This run uses the ASAP7 PDK with modified .lib files. The gates' delay, capacitance and power values were changed, so the results differ from those of the original ASAP7. The other PDK files (.lef, .gds, wire RC) are unchanged.

[config.mk]
export PLATFORM = asap7
export DESIGN_NAME = rgb2ycbcr_stream
export DESIGN_NICKNAME = d
export VERILOG_FILES = /design/src/rtl/rgb2ycbcr_stream.sv
export SDC_FILE = /design/constraint.sdc
export NUM_CORES = 1
export LEC_CHECK = 0
export BUFFER_PORTS_ARGS = -buffer_cell BUFx4_ASAP7_75t_R
export CORE_MARGIN = 1
export CORE_UTILIZATION = 48
export CORNER = TC
export CTS_CLUSTER_DIAMETER = 15
export DETAILED_ROUTE_END_ITERATION = 8
export PLACE_DENSITY = 0.68
export SYNTH_ARGS = -nofsm -noshare
export SYNTH_HDL_FRONTEND = slang
export SYNTH_SLANG_ARGS = --single-unit
export TC_NLDM_LIB_FILES = /design/modified/asap7sc7p5t_AO_RVT_TT_nldm_211120.lib /design/modified/asap7sc7p5t_INVBUF_RVT_TT_nldm_220122.lib /design/modified/asap7sc7p5t_OA_RVT_TT_nldm_211120.lib /design/modified/asap7sc7p5t_SIMPLE_RVT_TT_nldm_211120.lib /design/modified/asap7sc7p5t_SEQ_RVT_TT_nldm_220123.lib
[constraint.sdc]
# times in ps, capacitances in fF
create_clock -name clk -period 460 [get_ports clk]
set_input_delay 0 -clock clk [delete_from_list [all_inputs] [get_ports clk]]
set_output_delay 0 -clock clk [all_outputs]
set_load 0.5 [all_outputs]
[src/rtl/rgb2ycbcr_stream.sv]
// Three-stage RGB888 -> YCbCr (BT.601, 8-bit fixed-point) converter with valid/ready and a line-end tag.
// Define RGB2YCBCR_SKID_EN to add a 2-entry input skid buffer with a registered in_ready.
module rgb2ycbcr_stream #(
  parameter int Y_OFFSET = 0,
  parameter int C_OFFSET = 128,
  parameter int SAT_MIN  = 0,
  parameter int SAT_MAX  = 255
) (
  input  logic       clk,
  input  logic       rst_n,
  input  logic       in_valid,
  output logic       in_ready,
  input  logic [7:0] R,
  input  logic [7:0] G,
  input  logic [7:0] B,
  input  logic       in_last,
  output logic       out_valid,
  input  logic       out_ready,
  output logic [7:0] Y,
  output logic [7:0] Cb,
  output logic [7:0] Cr,
  output logic       out_last
);

  typedef logic signed [17:0] acc_t;

  localparam acc_t K_YR  = 18'sd77;
  localparam acc_t K_YG  = 18'sd150;
  localparam acc_t K_YB  = 18'sd29;
  localparam acc_t K_CBR = -18'sd43;
  localparam acc_t K_CBG = -18'sd85;
  localparam acc_t K_CBB = 18'sd128;
  localparam acc_t K_CRR = 18'sd128;
  localparam acc_t K_CRG = -18'sd107;
  localparam acc_t K_CRB = -18'sd21;
  localparam acc_t RND   = 18'sd128;
  localparam acc_t Y_OFF = acc_t'(Y_OFFSET);
  localparam acc_t C_OFF = acc_t'(C_OFFSET);

  function automatic acc_t mul_coef(input logic [7:0] x, input acc_t k);
    return acc_t'({10'd0, x}) * k;
  endfunction

  // Saturate instead of wrapping: out-of-range results pin to the clamp bounds.
  function automatic logic [7:0] clamp_px(input acc_t sum, input acc_t offs);
    acc_t v;
    v = (sum >>> 4'd8) + offs;
    if (v < acc_t'(SAT_MIN)) begin
      return 8'(SAT_MIN);
    end else if (v > acc_t'(SAT_MAX)) begin
      return 8'(SAT_MAX);
    end else begin
      return v[7:0];
    end
  endfunction

  logic       adv_s;
  logic       feed_valid_s;
  logic [7:0] feed_r_s, feed_g_s, feed_b_s;
  logic       feed_last_s;

  logic       s1_valid_r, s1_last_r;
  acc_t       prod_r [9];
  logic       s2_valid_r, s2_last_r;
  acc_t       sum_y_r, sum_cb_r, sum_cr_r;
  logic       out_valid_r, out_last_r;
  logic [7:0] y_r, cb_r, cr_r;

  // The whole pipe moves together unless the output holds a pixel nobody takes.
  assign adv_s = !out_valid_r || out_ready;

`ifdef RGB2YCBCR_SKID_EN
  logic [24:0] skid_mem_r [2];
  logic        skid_wr_ptr_r, skid_rd_ptr_r;
  logic [1:0]  skid_cnt_r;
  logic [1:0]  skid_cnt_nxt_s;
  logic        in_ready_r;
  logic        push_s, pop_s;

  assign push_s = in_valid && in_ready_r;
  assign pop_s  = adv_s && (skid_cnt_r != 2'd0);

  // Next skid occupancy from concurrent push/pop.
  always_comb begin
    skid_cnt_nxt_s = skid_cnt_r;
    if (push_s && !pop_s) begin
      skid_cnt_nxt_s = skid_cnt_r + 2'd1;
    end else if (pop_s && !push_s) begin
      skid_cnt_nxt_s = skid_cnt_r - 2'd1;
    end else begin
      skid_cnt_nxt_s = skid_cnt_r;
    end
  end

  // Skid storage; in_ready is registered from the next occupancy.
  always_ff @(posedge clk or negedge rst_n) begin
    if (!rst_n) begin
      skid_mem_r[0] <= 25'd0;
      skid_mem_r[1] <= 25'd0;
      skid_wr_ptr_r <= 1'b0;
      skid_rd_ptr_r <= 1'b0;
      skid_cnt_r    <= 2'd0;
      in_ready_r    <= 1'b1;
    end else begin
      if (push_s) begin
        skid_mem_r[skid_wr_ptr_r] <= {in_last, R, G, B};
        skid_wr_ptr_r             <= ~skid_wr_ptr_r;
      end
      if (pop_s) begin
        skid_rd_ptr_r <= ~skid_rd_ptr_r;
      end
      skid_cnt_r <= skid_cnt_nxt_s;
      in_ready_r <= (skid_cnt_nxt_s != 2'd2);
    end
  end

  assign feed_valid_s = (skid_cnt_r != 2'd0);
  assign {feed_last_s, feed_r_s, feed_g_s, feed_b_s} = skid_mem_r[skid_rd_ptr_r];
  assign in_ready     = in_ready_r;
`else
  assign feed_valid_s = in_valid;
  assign feed_r_s     = R;
  assign feed_g_s     = G;
  assign feed_b_s     = B;
  assign feed_last_s  = in_last;
  assign in_ready     = adv_s;
`endif

  // S1: capture the nine coefficient products.
  always_ff @(posedge clk or negedge rst_n) begin
    if (!rst_n) begin
      s1_valid_r <= 1'b0;
      s1_last_r  <= 1'b0;
      for (int i = 0; i < 9; i++) begin
        prod_r[i] <= 18'sd0;
      end
    end else if (adv_s) begin
      s1_valid_r <= feed_valid_s;
      if (feed_valid_s) begin
        s1_last_r <= feed_last_s;
        prod_r[0] <= mul_coef(feed_r_s, K_YR);
        prod_r[1] <= mul_coef(feed_g_s, K_YG);
        prod_r[2] <= mul_coef(feed_b_s, K_YB);
        prod_r[3] <= mul_coef(feed_r_s, K_CBR);
        prod_r[4] <= mul_coef(feed_g_s, K_CBG);
        prod_r[5] <= mul_coef(feed_b_s, K_CBB);
        prod_r[6] <= mul_coef(feed_r_s, K_CRR);
        prod_r[7] <= mul_coef(feed_g_s, K_CRG);
        prod_r[8] <= mul_coef(feed_b_s, K_CRB);
      end
    end
  end

  // S2: per-component sums with the rounding constant folded in.
  always_ff @(posedge clk or negedge rst_n) begin
    if (!rst_n) begin
      s2_valid_r <= 1'b0;
      s2_last_r  <= 1'b0;
      sum_y_r    <= 18'sd0;
      sum_cb_r   <= 18'sd0;
      sum_cr_r   <= 18'sd0;
    end else if (adv_s) begin
      s2_valid_r <= s1_valid_r;
      if (s1_valid_r) begin
        s2_last_r <= s1_last_r;
        sum_y_r   <= prod_r[0] + prod_r[1] + prod_r[2] + RND;
        sum_cb_r  <= prod_r[3] + prod_r[4] + prod_r[5] + RND;
        sum_cr_r  <= prod_r[6] + prod_r[7] + prod_r[8] + RND;
      end
    end
  end

  // S3: shift, offset and clamp into the output registers.
  always_ff @(posedge clk or negedge rst_n) begin
    if (!rst_n) begin
      out_valid_r <= 1'b0;
      out_last_r  <= 1'b0;
      y_r         <= 8'd0;
      cb_r        <= 8'd0;
      cr_r        <= 8'd0;
    end else if (adv_s) begin
      out_valid_r <= s2_valid_r;
      if (s2_valid_r) begin
        out_last_r <= s2_last_r;
        y_r        <= clamp_px(sum_y_r, Y_OFF);
        cb_r       <= clamp_px(sum_cb_r, C_OFF);
        cr_r       <= clamp_px(sum_cr_r, C_OFF);
      end
    end
  end

  assign out_valid = out_valid_r;
  assign out_last  = out_last_r;
  assign Y         = y_r;
  assign Cb        = cb_r;
  assign Cr        = cr_r;

endmodule

[asap7_excerpts/config.mk]
# Excerpt of asap7/config.mk
# A value set with ?= is a default, which the design's own settings replace.
export DONT_USE_CELLS          = *x1p*_ASAP7* *xp*_ASAP7*
export DONT_USE_CELLS          += SDF* ICG*
export MIN_ROUTING_LAYER       ?= M2
export MIN_CLK_ROUTING_LAYER   ?= M4
export MAX_ROUTING_LAYER       ?= M7
[asap7_excerpts/tech.lef]
# Excerpt of asap7/lef/asap7_tech_1x_201209.lef
LAYER M1
  TYPE ROUTING ;
  DIRECTION VERTICAL ;
  PITCH 0.036 ;
  WIDTH 0.018 ;
END M1
LAYER M2
  TYPE ROUTING ;
  DIRECTION HORIZONTAL ;
  WIDTH 0.018 ;
  PITCH 0.045 0.036 ;
END M2
LAYER M3
  TYPE ROUTING ;
  DIRECTION VERTICAL ;
  PITCH 0.036 ;
  WIDTH 0.018 ;
END M3
LAYER M4
  TYPE ROUTING ;
  DIRECTION HORIZONTAL ;
  PITCH 0.048 ;
  WIDTH 0.024 ;
END M4
LAYER M5
  TYPE ROUTING ;
  DIRECTION VERTICAL ;
  PITCH 0.048 ;
  WIDTH 0.024 ;
END M5
LAYER M6
  TYPE ROUTING ;
  DIRECTION HORIZONTAL ;
  PITCH 0.064 ;
  WIDTH 0.032 ;
END M6
LAYER M7
  TYPE ROUTING ;
  DIRECTION VERTICAL ;
  PITCH 0.064 ;
  WIDTH 0.032 ;
  TYPE ROUTING ;
  DIRECTION VERTICAL ;
END M7
# Excerpt of asap7/lef/asap7sc7p5t_28_R_1x_220121a.lef
SITE asap7sc7p5t
  CLASS CORE ;
  SIZE 0.054 BY 0.270 ;
END asap7sc7p5t
[asap7_excerpts/setRC.tcl]
# Excerpt of asap7/setRC.tcl
# kohm/um and fF/um, for estimates until the routed wires are extracted.
set_layer_rc -layer M2 -resistance 4.62311E-02 -capacitance 1.84542E-01
set_layer_rc -layer M3 -resistance 3.63251E-02 -capacitance 1.53955E-01
set_layer_rc -layer M4 -resistance 2.03083E-02 -capacitance 1.89434E-01
set_layer_rc -layer M5 -resistance 1.93005E-02 -capacitance 1.71593E-01
set_layer_rc -layer M6 -resistance 1.18619E-02 -capacitance 1.76146E-01
set_layer_rc -layer M7 -resistance 1.25311E-02 -capacitance 1.47030E-01
set_wire_rc -signal -resistance 3.23151E-02 -capacitance 1.73323E-01
set_wire_rc -clock -resistance 5.13971E-02 -capacitance 1.44549E-01
[asap7_excerpts/modified/cells.lib]
/* modified .lib: these are not the original PDK's values */
/* An excerpt, not the whole library; the values are the modified ones that the flow read. It holds,
   for a selection of cell families, the type with the most instances after synthesis of the first
   run. It also covers part of the worst setup path after layout of the first run. Some of that
   path's arcs have their delay table, with only the index points near the path's slews and loads.
   Where several tables fit an arc's edges, the slowest sets its delay; tables that set no delay on
   this path are left out. Further tables are examples, with their first few index points only.
   Units and nominal conditions, the same in each file, are given once. Everything else is left out.
   */
/* /design/modified/asap7sc7p5t_AO_RVT_TT_nldm_211120.lib (modified) */
library (asap7sc7p5t_AO_RVT_TT_nldm_211120) {
  delay_model : table_lookup;
  capacitive_load_unit (1,ff);
  leakage_power_unit : "1pW";
  time_unit : "1ps";
  voltage_unit : "1V";
  nom_voltage : 0.7;
  lu_table_template (delay_template_7x7_x1) {
    variable_1 : input_net_transition;
    variable_2 : total_output_net_capacitance;
  }
  cell (AO21x1_ASAP7_75t_R) {
    area : 0.08748;
    leakage_power () {
      value : 115.266;
    }
    pin (Y) {
      direction : output;
      function : "(A1 * A2) + (B)";
      timing () {
        related_pin : "B";
        timing_sense : positive_unate;
        timing_type : combinational;
        when : "(!A1 * A2)";
        cell_fall (delay_template_7x7_x1) {
          index_1 ("40, 80");
          index_2 ("0.72, 1.44, 2.88");
          values ( \
            "21.7063, 24.0563, 28.0748", \
            "26.3618, 28.8208, 32.9654" \
          );
        }
      }
    }
    pin (A1) {
      direction : input;
      capacitance : 0.405898;
    }
    pin (A2) {
      direction : input;
      capacitance : 0.416115;
    }
    pin (B) {
      direction : input;
      capacitance : 0.416638;
    }
  }
}
/* /design/modified/asap7sc7p5t_INVBUF_RVT_TT_nldm_220122.lib (modified) */
library (asap7sc7p5t_INVBUF_RVT_TT_nldm_211120) {
  lu_table_template (delay_template_7x7_x1) {
    variable_1 : input_net_transition;
    variable_2 : total_output_net_capacitance;
  }
  cell (BUFx2_ASAP7_75t_R) {
    area : 0.0729;
    leakage_power () {
      value : 106.412;
    }
    pin (Y) {
      direction : output;
      function : "A";
    }
    pin (A) {
      direction : input;
      capacitance : 0.390024;
    }
  }
  cell (BUFx4_ASAP7_75t_R) {
    area : 0.10206;
    pin (Y) {
      direction : output;
      function : "A";
      timing () {
        related_pin : "A";
        timing_sense : positive_unate;
        timing_type : combinational;
        cell_fall (delay_template_7x7_x1) {
          index_1 ("5, 10");
          index_2 ("5.76, 11.52, 23.04, 46.08");
          values ( \
            "24.801, 29.7299, 38.2308, 54.1792", \
            "26.161, 31.0907, 39.6218, 55.5798" \
          );
        }
      }
    }
    pin (A) {
      direction : input;
      capacitance : 0.393288;
    }
  }
  cell (INVx1_ASAP7_75t_R) {
    area : 0.04374;
    leakage_power () {
      value : 35.8112;
    }
    pin (Y) {
      direction : output;
      function : "!A";
      timing () {
        related_pin : "A";
        timing_sense : negative_unate;
        timing_type : combinational;
        cell_rise (delay_template_7x7_x1) {
          index_1 ("5, 10, 20, 40");
          index_2 ("0.72, 1.44, 2.88, 5.76, 11.52");
          values ( \
            "6.69994, 9.54601, 15.1082, 26.1663, 48.2004", \
            "8.43838, 11.2674, 16.7935, 27.8759, 49.8983", \
            "11.2454, 14.8105, 20.5297, 31.4838, 53.3905", \
            "15.2192, 20.0776, 27.389, 38.763, 60.6376" \
          );
        }
      }
    }
    pin (A) {
      direction : input;
      capacitance : 0.607529;
    }
  }
}
/* /design/modified/asap7sc7p5t_OA_RVT_TT_nldm_211120.lib (modified) */
library (asap7sc7p5t_OA_RVT_TT_nldm_211120) {
  lu_table_template (delay_template_7x7_x1) {
    variable_1 : input_net_transition;
    variable_2 : total_output_net_capacitance;
  }
  cell (OA21x2_ASAP7_75t_R) {
    area : 0.10206;
    leakage_power () {
      value : 126.254;
    }
    pin (Y) {
      direction : output;
      function : "(A1 * B) + (A2 * B)";
      timing () {
        related_pin : "A2";
        timing_sense : positive_unate;
        timing_type : combinational;
        cell_fall (delay_template_7x7_x1) {
          index_1 ("5, 10");
          index_2 ("1.44, 2.88");
          values ( \
            "14.2498, 16.3217", \
            "15.0677, 17.1464" \
          );
        }
      }
    }
    pin (A1) {
      direction : input;
      capacitance : 0.510309;
    }
    pin (A2) {
      direction : input;
      capacitance : 0.5381;
    }
    pin (B) {
      direction : input;
      capacitance : 0.526842;
    }
  }
}
/* /design/modified/asap7sc7p5t_SIMPLE_RVT_TT_nldm_211120.lib (modified) */
library (asap7sc7p5t_SIMPLE_RVT_TT_nldm_211120) {
  lu_table_template (delay_template_7x7_x1) {
    variable_1 : input_net_transition;
    variable_2 : total_output_net_capacitance;
  }
  power_lut_template (power_template_7x7_x1) {
    variable_1 : input_transition_time;
    variable_2 : total_output_net_capacitance;
  }
  cell (AND2x2_ASAP7_75t_R) {
    area : 0.08748;
    leakage_power () {
      value : 133.31;
    }
    pin (Y) {
      direction : output;
      function : "(A * B)";
      timing () {
        related_pin : "A";
        timing_sense : positive_unate;
        timing_type : combinational;
        cell_fall (delay_template_7x7_x1) {
          index_1 ("5, 10");
          index_2 ("1.44, 2.88, 5.76");
          values ( \
            "15.3938, 17.8054, 21.9003", \
            "16.7283, 19.2143, 23.2503" \
          );
        }
      }
    }
    pin (A) {
      direction : input;
      capacitance : 0.463993;
    }
    pin (B) {
      direction : input;
      capacitance : 0.505269;
    }
  }
  cell (FAx1_ASAP7_75t_R) {
    area : 0.20412;
    leakage_power () {
      value : 207.945;
    }
    pin (CON) {
      direction : output;
      function : "(!A * !B) + (!A * !CI) + (!B * !CI)";
      internal_power () {
        related_pin : "CI";
        when : "(!A * B)";
        rise_power (power_template_7x7_x1) {
          index_1 ("5, 10, 20");
          index_2 ("0.72, 1.44, 2.88");
          values ( \
            "0.132715, 0.133231, 0.133719", \
            "0.131776, 0.13223, 0.13283", \
            "0.128912, 0.130288, 0.131139" \
          );
        }
      }
    }
    pin (SN) {
      direction : output;
      function : "(A * B * !CI) + (A * !B * CI) + (!A * B * CI) + (!A * !B * !CI)";
      timing () {
        related_pin : "CI";
        timing_sense : non_unate;
        timing_type : combinational;
        cell_fall (delay_template_7x7_x1) {
          index_1 ("40, 80, 160, 320");
          index_2 ("2.88, 5.76");
          values ( \
            "50.4289, 80.9867", \
            "57.6908, 88.2012", \
            "70.2382, 103.274", \
            "87.9898, 127.229" \
          );
        }
      }
    }
    pin (A) {
      direction : input;
      capacitance : 1.22406;
    }
    pin (B) {
      direction : input;
      capacitance : 1.3378;
    }
    pin (CI) {
      direction : input;
      capacitance : 1.00129;
    }
  }
  cell (NAND2x1_ASAP7_75t_R) {
    area : 0.08748;
    leakage_power () {
      value : 50.1795;
    }
    pin (Y) {
      direction : output;
      function : "(!A) + (!B)";
      timing () {
        related_pin : "A";
        timing_sense : negative_unate;
        timing_type : combinational;
        cell_rise (delay_template_7x7_x1) {
          index_1 ("5, 10");
          index_2 ("0.72, 1.44, 2.88");
          values ( \
            "9.23562, 11.8738, 17.0193", \
            "10.7623, 13.4871, 18.6154" \
          );
        }
      }
    }
    pin (A) {
      direction : input;
      capacitance : 0.732735;
    }
    pin (B) {
      direction : input;
      capacitance : 0.732845;
    }
  }
  cell (NOR2x1_ASAP7_75t_R) {
    area : 0.08748;
    leakage_power () {
      value : 92.731;
    }
    pin (Y) {
      direction : output;
      function : "(!A * !B)";
      timing () {
        related_pin : "A";
        timing_sense : negative_unate;
        timing_type : combinational;
        cell_rise (delay_template_7x7_x1) {
          index_1 ("5, 10");
          index_2 ("0.72, 1.44, 2.88");
          values ( \
            "5.69764, 7.42002, 10.8131", \
            "6.6207, 8.35668, 11.7674" \
          );
        }
      }
    }
    pin (A) {
      direction : input;
      capacitance : 0.821115;
    }
    pin (B) {
      direction : input;
      capacitance : 0.834088;
    }
  }
  cell (OR2x2_ASAP7_75t_R) {
    area : 0.08748;
    leakage_power () {
      value : 114.141;
    }
    pin (Y) {
      direction : output;
      function : "(A) + (B)";
      timing () {
        related_pin : "A";
        timing_sense : positive_unate;
        timing_type : combinational;
        cell_rise (delay_template_7x7_x1) {
          index_1 ("5, 10, 20");
          index_2 ("1.44, 2.88");
          values ( \
            "11.2141, 13.2589", \
            "12.2833, 14.3378", \
            "14.3243, 16.3522" \
          );
        }
      }
    }
    pin (A) {
      direction : input;
      capacitance : 0.390172;
    }
    pin (B) {
      direction : input;
      capacitance : 0.400988;
    }
  }
  cell (TIEHIx1_ASAP7_75t_R) {
    area : 0.04374;
    leakage_power () {
      value : 0.455953;
    }
    pin (H) {
      direction : output;
      function : "1";
    }
  }
  cell (XNOR2x1_ASAP7_75t_R) {
    area : 0.17496;
    pin (Y) {
      direction : output;
      function : "(A * B) + (!A * !B)";
      timing () {
        related_pin : "A";
        timing_sense : positive_unate;
        timing_type : combinational;
        when : "B";
        cell_fall (delay_template_7x7_x1) {
          index_1 ("5, 10, 20");
          index_2 ("0.72, 1.44, 2.88");
          values ( \
            "11.3277, 12.7612, 15.4008", \
            "12.4108, 13.8376, 16.53", \
            "14.5049, 15.967, 18.6573" \
          );
        }
      }
    }
    pin (A) {
      direction : input;
      capacitance : 0.987714;
    }
    pin (B) {
      direction : input;
      capacitance : 0.985628;
    }
  }
  cell (XNOR2x2_ASAP7_75t_R) {
    area : 0.16038;
    leakage_power () {
      value : 241.268;
    }
    pin (Y) {
      direction : output;
      function : "(A * B) + (!A * !B)";
      internal_power () {
        related_pin : "B";
        when : "!A";
        rise_power (power_template_7x7_x1) {
          index_1 ("5, 10");
          index_2 ("1.44, 2.88");
          values ( \
            "0.298712, 0.303493", \
            "0.296297, 0.300879" \
          );
        }
      }
    }
    pin (A) {
      direction : input;
      capacitance : 0.632226;
    }
    pin (B) {
      direction : input;
      capacitance : 0.611226;
    }
  }
}
/* /design/modified/asap7sc7p5t_SEQ_RVT_TT_nldm_220123.lib (modified) */
library (asap7sc7p5t_SEQ_RVT_TT_nldm_220123) {
  lu_table_template (delay_template_7x7) {
    variable_1 : input_net_transition;
    variable_2 : total_output_net_capacitance;
  }
  power_lut_template (passive_power_template_7x1) {
    variable_1 : input_transition_time;
  }
  cell (DFFASRHQNx1_ASAP7_75t_R) {
    area : 0.37908;
    leakage_power () {
      value : 233.73;
    }
    pin (QN) {
      direction : output;
      function : "IQN";
      timing () {
        related_pin : "CLK";
        timing_sense : non_unate;
        timing_type : rising_edge;
        cell_rise (delay_template_7x7) {
          index_1 ("5, 10");
          index_2 ("0.72, 1.44, 2.88");
          values ( \
            "28.2073, 31.0599, 35.7509", \
            "29.1559, 32.0076, 36.7017" \
          );
        }
      }
    }
    pin (CLK) {
      direction : input;
      capacitance : 0.41198;
      internal_power () {
        when : "(!D * !RESETN * !SETN * !QN)";
        rise_power (passive_power_template_7x1) {
          index_1 ("5, 10, 20");
          values ( \
            "0.232302, 0.229774, 0.225528" \
          );
        }
      }
    }
    pin (D) {
      direction : input;
      capacitance : 0.499894;
    }
    pin (RESETN) {
      direction : input;
      capacitance : 0.658413;
    }
    pin (SETN) {
      direction : input;
      capacitance : 0.960711;
    }
    ff (IQN,IQNN) {
      clear : "!SETN";
      clocked_on : "CLK";
      next_state : "!D";
      preset : "!RESETN";
    }
  }
}
# results with the modified .lib
Word level (Yosys, flattened, before mapping)
Index checks and enable logic that the tools add are counted.
Widths: inputs -> output; s select.
Word-level totals
  register bits: 225
  output and inout port bits: 27
  logic and storage cells: 56
Operators by class
  $add $sub $neg: 11
  multipliers: 7
  $lt $le $gt $ge: 6
  muxes and demuxes: 6
  reduce and logical (&&, ||, !) cells: 5
Operator list (count)
  $add 18x18->18: 4
  $add 18x9->18 const B: 3
  $mux 8: 6
  $mul 9x8->17 const B: 2
  $mul 8x7->15 const B: 2
  $add 10x9->11 const B: 2
  $gt 11x9->1 const B: 2
  $lt 11x1->1 const B: 2
  $add 16x18->18: 1
  $add 18x16->18: 1
  $mul 9x7->16 const B: 1
  $mul 9x6->15 const B: 1
  $mul 8x5->13 const B: 1
  $gt 10x9->1 const B: 1
  $lt 10x1->1 const B: 1
  $reduce_and 2->1: 3
  $logic_not 1->1: 1
  $logic_or 1x1->1: 1

Depth between registers and ports, before layout
Gate-level depths: netlist of the first run.
  depth in word-level cells: 4
  depth in mapped cells: 19

Worst setup path before layout of the first run
OpenSTA, ideal clock, no wires.
  path kind: input -> register
  from: input G[4]
  to: register prod_r[86] (netlist bit)
  setup time: 10.1 ps
  arrival time: 339.9 ps
  slack: 110.1 ps
  stages: 19
  buffers on the path: 4
  cells stage by stage: BUFx2 BUFx2 BUFx2 AND2x2 XNOR2x2 INVx1 AND2x2 FAx1 OR2x2 MAJx2 MAJx2 MAJx2 OA21x2 OA222x2 OR2x2 AO21x1 XOR2x2 AO21x1 BUFx2
On the way
  longest elaborated chain between the ends: 1
Ends and longest elaborated chain
  start, declared: RTL line 14  | input logic [7:0] G,
  $mul 9x8->17: RTL line 41  | return acc_t'({10'd0, x}) * k;
  end, declared: RTL line 63  | acc_t prod_r [9];
No other way between the ends.
A chain may end at the register's enable or synchronous reset.

Worst setup path in the final report of the first run
  from: input R[4]
  to: register prod_r[157] (netlist bit)
On the way
  longest elaborated chain between the ends: 1
Ends and longest elaborated chain
  start, declared: RTL line 13  | input logic [7:0] R,
  $mul 8x7->15: RTL line 41
No other way between the ends.

The excerpt's cells in the synthesized netlist of the first run
Instances and area
  AO21x1: count 168, area of all instances 14.697 um^2
  DFFASRHQNx1: count 164, area of all instances 62.169 um^2
  INVx1: count 154, area of all instances 6.736 um^2
  BUFx2: count 153, area of all instances 11.154 um^2
  XNOR2x2: count 146, area of all instances 23.415 um^2
  NAND2x1: count 116, area of all instances 10.148 um^2
  OA21x2: count 104, area of all instances 10.614 um^2
  AND2x2: count 101, area of all instances 8.835 um^2
  FAx1: count 98, area of all instances 20.004 um^2
  NOR2x1: count 90, area of all instances 7.873 um^2
  OR2x2: count 49, area of all instances 4.287 um^2
  XNOR2x1: count 9, area of all instances 1.575 um^2
  TIEHIx1: count 1, area of all instances 0.044 um^2
  other types (30): count 529, area of all instances 66.120 um^2
  total: count 1882, area of all instances 247.670 um^2

Worst setup path after layout of the first run, arc by arc
With extracted wires. A load is pins plus wire; the timer also models wire resistance, so a delay can differ from the table's value at that load.
Start of the path
  path kind: input -> register
  input arrival: 0.0 ps
Arc by arc
  BUFx2: timing arc A->Y, edges fall->fall, input wire delay 0.0 ps, slew at the input 0.1 ps, fanout 1, output load 0.43 fF, arc delay 12.2 ps
  BUFx4: timing arc A->Y, edges fall->fall, input wire delay 0.0 ps, slew at the input 5.3 ps, fanout 22, output load 17.20 fF, arc delay 31.0 ps
  INVx1: timing arc A->Y, edges fall->rise, input wire delay 4.7 ps, slew at the input 37.4 ps, fanout 10, output load 9.14 fF, arc delay 49.9 ps
  FAx1: timing arc CI->SN, edges rise->fall, input wire delay 1.4 ps, slew at the input 85.7 ps, fanout 5, output load 3.51 fF, arc delay 64.3 ps
  AND3x1: timing arc C->Y, edges fall->fall, input wire delay 0.4 ps, slew at the input 60.7 ps, fanout 1, output load 0.65 fF, arc delay 22.8 ps
  INVx1: timing arc A->Y, edges fall->rise, input wire delay 0.0 ps, slew at the input 7.1 ps, fanout 1, output load 1.39 fF, arc delay 10.0 ps
  FAx1: timing arc B->SN, edges rise->fall, input wire delay 0.1 ps, slew at the input 14.6 ps, fanout 6, output load 3.49 fF, arc delay 51.4 ps
  AO21x1: timing arc B->Y, edges fall->fall, input wire delay 0.3 ps, slew at the input 60.1 ps, fanout 2, output load 1.14 fF, arc delay 25.4 ps
  AO221x1: timing arc B2->Y, edges fall->fall, input wire delay 0.1 ps, slew at the input 10.3 ps, fanout 1, output load 0.55 fF, arc delay 21.0 ps
  OA211x2: timing arc B->Y, edges fall->fall, input wire delay 0.1 ps, slew at the input 8.2 ps, fanout 1, output load 0.43 fF, arc delay 20.0 ps
  AO221x1: timing arc A2->Y, edges fall->fall, input wire delay 0.0 ps, slew at the input 7.2 ps, fanout 1, output load 0.49 fF, arc delay 21.6 ps
  AND2x2: timing arc A->Y, edges fall->fall, input wire delay 0.0 ps, slew at the input 7.8 ps, fanout 1, output load 1.02 fF, arc delay 15.4 ps
  XNOR2x1: timing arc A->Y, edges fall->fall, input wire delay 0.0 ps, slew at the input 6.5 ps, fanout 1, output load 0.58 fF, arc delay 11.4 ps
  OA21x2: timing arc A2->Y, edges fall->fall, input wire delay 0.0 ps, slew at the input 6.9 ps, fanout 1, output load 0.57 fF, arc delay 13.3 ps
At the end point
  arrival time: 377.0 ps
  required time: 511.8 ps
  slack: 134.8 ps

# results with the modified .lib
==> summary.md, run 1 <==
| Metric | Value |
|---|---|
| Share of cells above drive strength 1 | 38.4% |
| Commonest non-fill, non-tap cell in the layout | AO21x1 |
| M3 routed WL | 2460 um |
| Setup-failing EPs final | 0 |
| Pwr Total | 3.47 mW |
| Top routing layer used | M5 |
| Reg-to-Reg End | prod_r[86] |
| Clock Path Buffers | 2 |
| Setup bufs post-CTS | 0 |
| Nets | 2135 |
| CTS buffer count | 17 |
| Leading register cell type out of synthesis | DFFASRHQNx1 |
| WS Path Type | in2reg |
| Grt ovf | 0 |
| Max Transition Viols Final | 0 |
| RD Place Congestion | 0.599 |
| N_diodes | 0 |
| CP bufs+invs | 4 |
| Worst-path clk slew | 10 ps |
| Highest clock rate | 3080 MHz |
| Mean Syn Cell Area | 0.132 sq um |
| Die Y-Extent | 24.7 um |
| Design area | 264 sq um |
| CTS Sinks | 164 |
| Total track usage | 9.43% |
| Max transition margin | 39.6% |
| Fin crit share | 70.7% |
| Pleak | 155 nW |
| First-pass GRT wire length | 7530 um |
| Io pins | 56 |
| FF-to-FF setup slack | 150 ps |
| CTS tree | built |
| Register area share after synthesis | 25.1% |
| Cell Rows | 83 |
| Worst Setup SP | R[4] |
| Post-layout min period | 325 ps |
| CP Max Fanout | 22 |
| Largest net degree at the start of global routing | 59 |
| Area grow syn2layout | 6.73% |
| Worst hold endpoint | prod_r[141] |
| DR vias | 16300 |
| Inst Count DP | 2107 |
| Total of max-cap violations | 0 |
| Hold_ws | 2.61 ps |
| Share of the synthesized area in the top cell type | 25.1% |
| Post-synthesis cell area | 248 sq um |
| Seq cells post-synth | 164 |
| Largest area contributor in the netlist | DFFASRHQNx1 |
| Vias in the first global route | 14700 |
| HP Class | in2reg |
| Final Hold Viols | 0 |
| Worst-skew pair later-pin latency | 60 ps |
| Setup crit start kind | input pin |
| Synthesized instance count | 1882 |
| Async SR Flop Fraction | 100% |
| Critical path's largest stage delay | 64 ps |
| RSZ-0062 raised after global routing | false |
| I/O Buffers | 55 |
| Final ANT Viol Nets | 0 |
| Arr. time, crit path | 377 ps |
| CTS H-tree depth | 4 |
| Critical path endpoint category | flip-flop |
| Setup TNS Final | 0 ps |
| WL M4 | 409 um |
| Status | finished clean |
| Core area | 508 sq um |
| Worst R2R Start | out_valid |
| Worst-Margin Slew | 193 ps |
| Commonest cells after routing, fill and taps aside | AO21x1 (168), DFFASRHQNx1 (164), TIEHIx1 (164) |
| Reg area | 62.2 sq um |
| Final WS setup | 135 ps |
| Final Non-Filler Cells | 2187 |
| Pwr Density | 13100 nW/um^2 |
| Hold wc startpoint | G[7] |
| Dpl cell area | 254 sq um |
| Vias/cell | 7.45 |
| Die area | 611 sq um |
| Total number of yosys warnings | 1 |
| Routed WL | 4760 um |
| 1st-iter DRT viols | 395 |
| Worst slack at placement | 94.5 ps |
| FILL cells | 2577 |
| Starting Density | 48.7% |
| Maximum VDD drop | 4.90 mV |
| Multi-input logic area | 165 sq um |
| Die width | 24.7 um |
| Root buffer cell | BUFx8 |
| Cells on worst reg2reg path | 6 |
| Finished Core Util | 52.0% |
| WL/cell | 2.18 um |
| Slowest CP cell | FAx1 |
| Distinct cell type count after synthesis | 43 |
| Sum of net half-perimeters after detailed placement | 3640 um |
| Router iterations before antenna repair | 4 |
| Clock skew | 6.10 ps |
| Worst Hold Depth | 4 |
| CP delay by family, top | adder cells |
| Crit-path cells | BUFx2 -> BUFx4 -> INVx1 -> FAx1 -> AND3x1 -> INVx1 -> FAx1 -> AO21x1 -> AO221x1 -> OA211x2 -> AO221x1 -> AND2x2 -> XNOR2x1 -> OA21x2 |
| Dominant cells by area after synthesis | DFFASRHQNx1 (25%), XNOR2x2 (9.5%), FAx1 (8.1%) |
| DRC viols | 0 |
| CP required | 512 ps |
| Routed M2 length | 1830 um |
## sequential cells by signal, summed over array words and instances, names as in the netlist
name,cells
Cb,8
Cr,8
Y,8
out_last,1
out_valid,1
prod_r,105
s1_last_r,1
s1_valid_r,1
s2_last_r,1
s2_valid_r,1
sum_cb_r,10
sum_cr_r,10
sum_y_r,9
## report_power, final
group	switching (mW)	internal [mW]
combinational	1.13	1.20
clock	0.167	0.227
sequential	0.160	0.587
## tightest hold or removal path, cell delays in order
cell and delay [ps]:
BUFx2 12, BUFx4 27, AO21x1 19, OA21x2 9
## metal layers
layer  track usage [%]  vias to the layer above
M1                   -                     6045
M2                22.7                     9409
M3                19.8                      786
M4                1.97                       45
M5                1.34                        0
M6                   0                        0
M7                   0                        -
## how the worst max path moves through the flow
| stage | cells after the start | end |
|---|---|---|
| 2_1_floorplan | 19 | prod_r[86] |
| 3_3_place_gp | 15 | prod_r[86] |
| 3_5_place_dp | 15 | prod_r[86] |
| 4_1_cts | 14 | prod_r[157] |
| 5_1_grt | 14 | prod_r[157] |
| 6_report | 14 | prod_r[157] |
## Yosys cell counts (2+ instances only)
cell type and number:
NOR3x1 4, MAJx3 2, AND4x1 13, AO221x1 9
BUFx2 153, OR2x2 49, OA21x2 104, AND3x1 80
AO21x1 168, AO32x1 20, BUFx3 12, NAND3x1 4
INVx1 154, OAI22x1 8, INVx3 3, XNOR2x1 9
OAI21x1 16, AND5x1 8, AOI211x1 6, AND2x2 101
OR3x1 40, BUFx6f 5, AOI21x1 47, AO31x2 3
XOR2x1 3, NOR2x1 90, XOR2x2 111, NAND2x1 116
OA22x2 2, INVx2 3, OA222x2 3, DFFASRHQNx1 164
XNOR2x2 146, AOI22x1 4, MAJx2 69, FAx1 98
AO22x1 9, OA31x2 4, OA211x2 29, OR4x1 10
## area by class of cell
type,count,area share [%]
multi-input combinational,1387,62.6
sequential,164,23.5
timing repair buffer,114,3.90
tie,164,2.71
inverter,160,2.70
clock buffer,24,2.51
tap,166,1.83
clock inverter,8,0.259
## timing repair
action / 4_1_cts / 5_1_grt
hold buffers: 48 / 0
hold endpoints to repair: 126 / 0
endpoints found under the setup margin: 0 / 0
gates resized for setup: 0 / 0
## kinds of logic (layout without fill, tap and decap cells)
logic type / count (synthesis) / after routing / synth area share [%]
flops: 164 / 164 / 25.1
compound gates: 434 / 434 / 18.8
buf+inv: 330 / 306 / 8.10
simple gates: 515 / 515 / 18.7
fa+ha+maj: 169 / 169 / 11.9
xor+xnor: 269 / 269 / 17.5
other cells: 1 / 164 / 0.0177
No activity file was read; power rests on OpenSTA's default activity.
==> run 2, diff against run 1 <==
clock period = 310 ps   (was 460 ps; I/O delays follow)
# results with the modified .lib
==> run 2 against run 1 <==
- critical path depth is 4 lower
- global-route usage is 0.063 points lower
- worst hold slack worse by 0.23 ps
- critical path type is now reg2reg
==> summary.md, run 2 (same netlist as run 1, synthesis figures left out) <==
| Metric | Value |
|---|---|
| Status | finished clean |
| Worst R2R Start | prod_r[91] |
| DRC viols | 0 |
| RD Place Congestion | 0.589 |
| Final ANT Viol Nets | 0 |
| Clock skew | 5.48 ps |
| CTS H-tree depth | 4 |
| 1st-iter DRT viols | 308 |
| Max Transition Viols Final | 0 |
| Total of max-cap violations | 0 |
| Worst hold endpoint | prod_r[141] |
| Hold-fix buffers, CTS | 37 |
| RSZ-0062 raised after global routing | false |
| Top Registers | prod_r: 105 flops, sum_cb_r: 10 flops, sum_cr_r: 10 flops |
| DR vias | 16400 |
| Highest clock rate | 3460 MHz |
| Io pins | 56 |
| FF-to-FF setup slack | 21 ps |
| NetSw | 2.18 mW |
| Arr. time, crit path | 335 ps |
| Critical path endpoint category | flip-flop |
| Clk pwr share | 11.0% |
| GRT M3 Usage | 20.1% |
| Share of cells above drive strength 1 | 40.0% |
| Max reg flops | 105 |
| Die area | 611 sq um |
| HP Class | in2reg |
| Max transition margin | 39.9% |
| Inst Count DP | 2164 |
| CP required | 355 ps |
| Worst Setup SP | prod_r[91] |
| Vias/cell | 7.36 |
| Combinational power share | 67.6% |
| WS Path Type | reg2reg |
| Post-layout min period | 289 ps |
| Commonest cells after routing, fill and taps aside | AO21x1 (168), DFFASRHQNx1 (164), TIEHIx1 (164) |
| Worst Hold Depth | 4 |
| Post-CTS resize count | 0 |
| Global route hottest layer | M2 |
| CTS Sinks | 164 |
| Sum of net half-perimeters after detailed placement | 3740 um |
| Hold wc startpoint | G[7] |
| Setup-failing EPs final | 0 |
| Die Y-Extent | 24.7 um |
| Reg-to-Reg End | sum_cr_r[15] |
| I/O Buffers | 55 |
| Root buffer cell | BUFx8 |
| Final Non-Filler Cells | 2233 |
| Router iterations before antenna repair | 7 |
| Worst-Margin Slew | 192 ps |
| CTS tree | built |
| Cells on worst reg2reg path | 10 |
| Grt ovf | 0 |
| Total track usage | 9.37% |
| Final Hold Viols | 0 |
| N_diodes | 0 |
| Routed WL | 4700 um |
| Nets | 2181 |
| Worst-path clk slew | 12 ps |
| Core area | 508 sq um |
| Finished Core Util | 52.9% |
| Internal power | 3.00 mW |
| First-pass GRT wire length | 7540 um |
| Area grow syn2layout | 8.56% |
| M2 Track Usage GR | 22.2% |
| Vias in the first global route | 15000 |
| CP Max Fanout | 5 |
| Worst-skew pair later-pin latency | 60 ps |
| Top reg by flops | prod_r |
| CTS buffer count | 17 |
| WL/cell | 2.10 um |
| Sequential share of power | 21.4% |
| Setup bufs post-CTS | 0 |
| Pwr Density | 19200 nW/um^2 |
| Die width | 24.7 um |
| Setup crit start kind | flip-flop |
| GR Util M4 | 1.70% |
| Cell Rows | 83 |
| Pleak | 160 nW |
| Sw Ratio | 42.1% |
| Clock Path Buffers | 2 |
| Largest net degree at the start of global routing | 57 |
| Starting Density | 48.7% |
| Commonest non-fill, non-tap cell in the layout | AO21x1 |
| Maximum VDD drop | 7.96 mV |
| Fin crit share | 93.3% |
-- run 2: cell types whose count changed in the layout (fill, tap and decap cells not counted), moves of 2 or more --
cell    delta
INVx2      +2
INVx4      +2
INVx1      -3
BUFx6f     +4
BUFx3     +52
INVx5      +2
BUFx2     -11
-- run 2: metrics by stage --
step | worst slack (ps) | TNS, ps | total power, mW | area, sq um | hold slack, ps
after floorplan | -2.84 | -2.84 | 4.23 | 256 | -11.6
after global placement | 11.1 | 0 | 4.53 | 259 | 27.8
after detailed placement | 10.0 | 0 | 4.59 | 259 | 28.6
after CTS | 23.7 | 0 | 5.18 | 269 | 0.231
after global routing | 14.2 | 0 | 5.43 | 269 | 0.805
final | 20.7 | 0 | 5.17 | 269 | 2.37
-- run 2: final cells by class --
class | instances | area (sq um)
tie | 164 | 7.17
clock inverter | 11 | 1.21
multi-input combinational | 1387 | 165
inverter | 160 | 7.17
timing repair buffer | 160 | 14.8
sequential | 164 | 62.2
clock buffer | 21 | 6.07
fill | 2625 | 239
tap | 166 | 4.84
-- run 2: layer usage --
metal | wire [um] | part of all wire, %
M6 | 0 | 0
M3 | 2480 | 53
M5 | 75 | 1.6
M4 | 347 | 7.4
M2 | 1800 | 38
M7 | 0 | 0
-- run 2: worst max-delay path: stages (launching register included) --
cell and delay [ps]:
DFFASRHQNx1 47, FAx1 43, XOR2x2 27, XOR2x2 20, AND5x1 20, AO211x2 20, AO32x1 24, OA211x2 22
OR3x1 19, XOR2x2 20, OA21x2 11
-- run 2: power by group through the flow --
| stage | clock network (mW) | logic [mW] | registers (mW) |
|---|---|---|---|
| 2_1_floorplan | 0 | 3.19 | 1.04 |
| 3_3_place_gp | 0 | 3.42 | 1.11 |
| 3_5_place_dp | 0 | 3.48 | 1.11 |
| 4_1_cts | 0.574 | 3.50 | 1.11 |
| 5_1_grt | 0.597 | 3.70 | 1.13 |
| 6_report | 0.570 | 3.50 | 1.10 |
-- run 2: worst max path at each step --
stage                         endpoint  slack [ps]
after floorplan             prod_r[86]          -3
after detailed placement   prod_r[157]          10
after global placement     prod_r[103]          11
after CTS                 sum_cr_r[15]          24
after global routing      sum_cr_r[15]          14
final                     sum_cr_r[15]          21
==> run 3, diff against run 2 <==
CORE_ASPECT_RATIO = 1.75   (was default)
# results with the modified .lib
==> run 3 against run 2 <==
- final cell count rose by 2.9%
- highest routed layer unchanged
- largest cell class unchanged
- critical path type unchanged
- wire length grew 6.5%
- die area up 0.59%
==> summary.md, run 3 (same netlist as run 1, synthesis figures left out) <==
| Metric | Value |
|---|---|
| Clock Path Buffers | 2 |
| Critical path endpoint category | flip-flop |
| Setup TNS Final | 0 ps |
| Sum of net half-perimeters after detailed placement | 4070 um |
| Worst-skew pair later-pin latency | 60 ps |
| CP bufs+invs | 0 |
| DRC viols | 0 |
| Highest clock rate | 3520 MHz |
| Routed WL | 5010 um |
| Critical path's largest stage delay | 41 ps |
| Slowest CP cell | FAx1 |
| CTS Sinks | 164 |
| Die Y-Extent | 32.0 um |
| Worst-Margin Slew | 151 ps |
| Maximum VDD drop | 8.70 mV |
| CTS H-tree depth | 4 |
| Core area | 508 sq um |
| Worst-path clk slew | 10 ps |
| Cell Rows | 110 |
| Dpl cell area | 262 sq um |
| Crit-path cells | XOR2x2 -> FAx1 -> XNOR2x2 -> AND5x1 -> AO21x1 -> AO32x1 -> AO32x1 -> AO22x1 -> XNOR2x2 -> OA21x2 |
| Max transition margin | 52.8% |
| Largest net degree at the start of global routing | 65 |
| Final Hold Viols | 0 |
| Max reg flops | 105 |
| I/O Buffers | 55 |
| RD Place Congestion | 0.596 |
| Root buffer cell | BUFx8 |
| FILL cells | 2627 |
| CP Max Fanout | 5 |
| Commonest cells after routing, fill and taps aside | AO21x1 (168), DFFASRHQNx1 (164), TIEHIx1 (164) |
| RSZ-0062 raised after global routing | false |
| Total of max-cap violations | 0 |
| Arr. time, crit path | 330 ps |
| 1st-iter DRT viols | 364 |
| Post-CTS resize count | 0 |
| Commonest non-fill, non-tap cell in the layout | AO21x1 |
| Pwr Density | 19100 nW/um^2 |
| CP delay by family, top | compound AO/OA/AOI/OAI gates |
| Setup-failing EPs final | 0 |
| Pleak | 161 nW |
| HP Class | in2reg |
| N_diodes | 0 |
| WL/cell | 2.18 um |
| Die area | 614 sq um |
| Top Registers | prod_r: 105 flops, sum_cb_r: 10 flops, sum_cr_r: 10 flops |
| WS Path Type | reg2reg |
| Post-layout min period | 284 ps |
| First-pass GRT wire length | 7940 um |
| Vias in the first global route | 15500 |
| Clock skew | 5.81 ps |
| Vias/cell | 7.07 |
| Setup crit start kind | flip-flop |
| Area grow syn2layout | 9.68% |
| Top reg by flops | prod_r |
| Status | finished clean |
| Routed M2 length | 1580 um |
| Design area | 272 sq um |
| Grt ovf | 0 |
| Fin crit share | 91.7% |
| Io pins | 56 |
| Router iterations before antenna repair | 4 |
| CTS buffer count | 17 |
| CP required | 356 ps |
| WL M4 | 266 um |
| CTS tree | built |
| Die width | 19.2 um |
| Final ANT Viol Nets | 0 |
| Total track usage | 10.1% |
| Starting Density | 48.7% |
| Share of cells above drive strength 1 | 40.3% |
| Nets | 2192 |
| Max Transition Viols Final | 0 |
| DR vias | 16200 |
| M3 routed WL | 3030 um |
-- run 3: cell count changes in the layout (fill, tap and decap cells not counted), sizes merged --
cell | previous run | this run
BUF | 181 | 196
CKINVDC | 1 | 0
INV | 170 | 167
-- run 3: power by group --
group          switching [mW]  internal [mW]
Clock                   0.246          0.344
Combinational            1.67           1.82
Sequential              0.239          0.871
Total                    2.15           3.04
-- run 3: area by class of cell --
cell class | instances | area, sq um | share of cell area (%)
clock inverters | 7 | 0.612 | 0.225
multi-input cells | 1387 | 165 | 60.9
inverters | 160 | 7.17 | 2.64
tie cells | 164 | 7.17 | 2.64
repair buffers | 171 | 15.8 | 5.82
well taps | 220 | 6.42 | 2.36
clock buffers | 25 | 6.82 | 2.51
flip-flops and latches | 164 | 62.2 | 22.9
-- run 3: layer usage --
layer  track usage (%)  vias up  share of wire [%]
M1                   -     6155                  -
M6                   0        0                  0
M7                   0        -                  0
M5                2.34        0                2.4
M2                19.4     9417                 32
M4                1.49       66                5.3
M3                24.9      611                 61
-- run 3: stage by stage --
stage / hold WS [ps] / total power, mW / setup slack, ps / std cells / utilization (%)
after floorplan: -11.6 / 4.23 / -2.84 / 2045 / -
final: 2.49 / 5.19 / 25.7 / 2298 / 53.4
after detailed placement: 17.0 / 4.60 / 6.14 / 2230 / 51.5
after CTS: 0.230 / 5.20 / 26.6 / 2297 / 53.4
after global placement: 17.7 / 4.54 / 9.57 / 2230 / 51.5
after global routing: 0.273 / 5.43 / 15.8 / 2298 / 53.4
-- run 3: worst reg2reg max path: cells and delay by family (launching register included) --
family          cells  stage delay (ps)
compound gates      5              106
simple gates        1               17
fa+ha+maj           1               41
flops               1               36
xor+xnor            3               70
-- run 3: final timing paths --
check,from,endpoint,slack (ps),cells past startpoint
min,R[1],prod_r[91],2,4
max in group asynchronous,rst_n,prod_r[6],249,5
max,prod_r[25],sum_cr_r[16],26,10
max reg2reg,prod_r[25],sum_cr_r[16],26,10
min reg2reg,Y[7],Y[7],31,1
min in group asynchronous,rst_n,prod_r[140],10,5
-- run 3: timing repair --
| action | 4_1_cts | 5_1_grt |
|---|---|---|
| setup buffers | 0 | 0 |
| hold buffers | 35 | 1 |
| endpoints found under the hold margin | 110 | 2 |
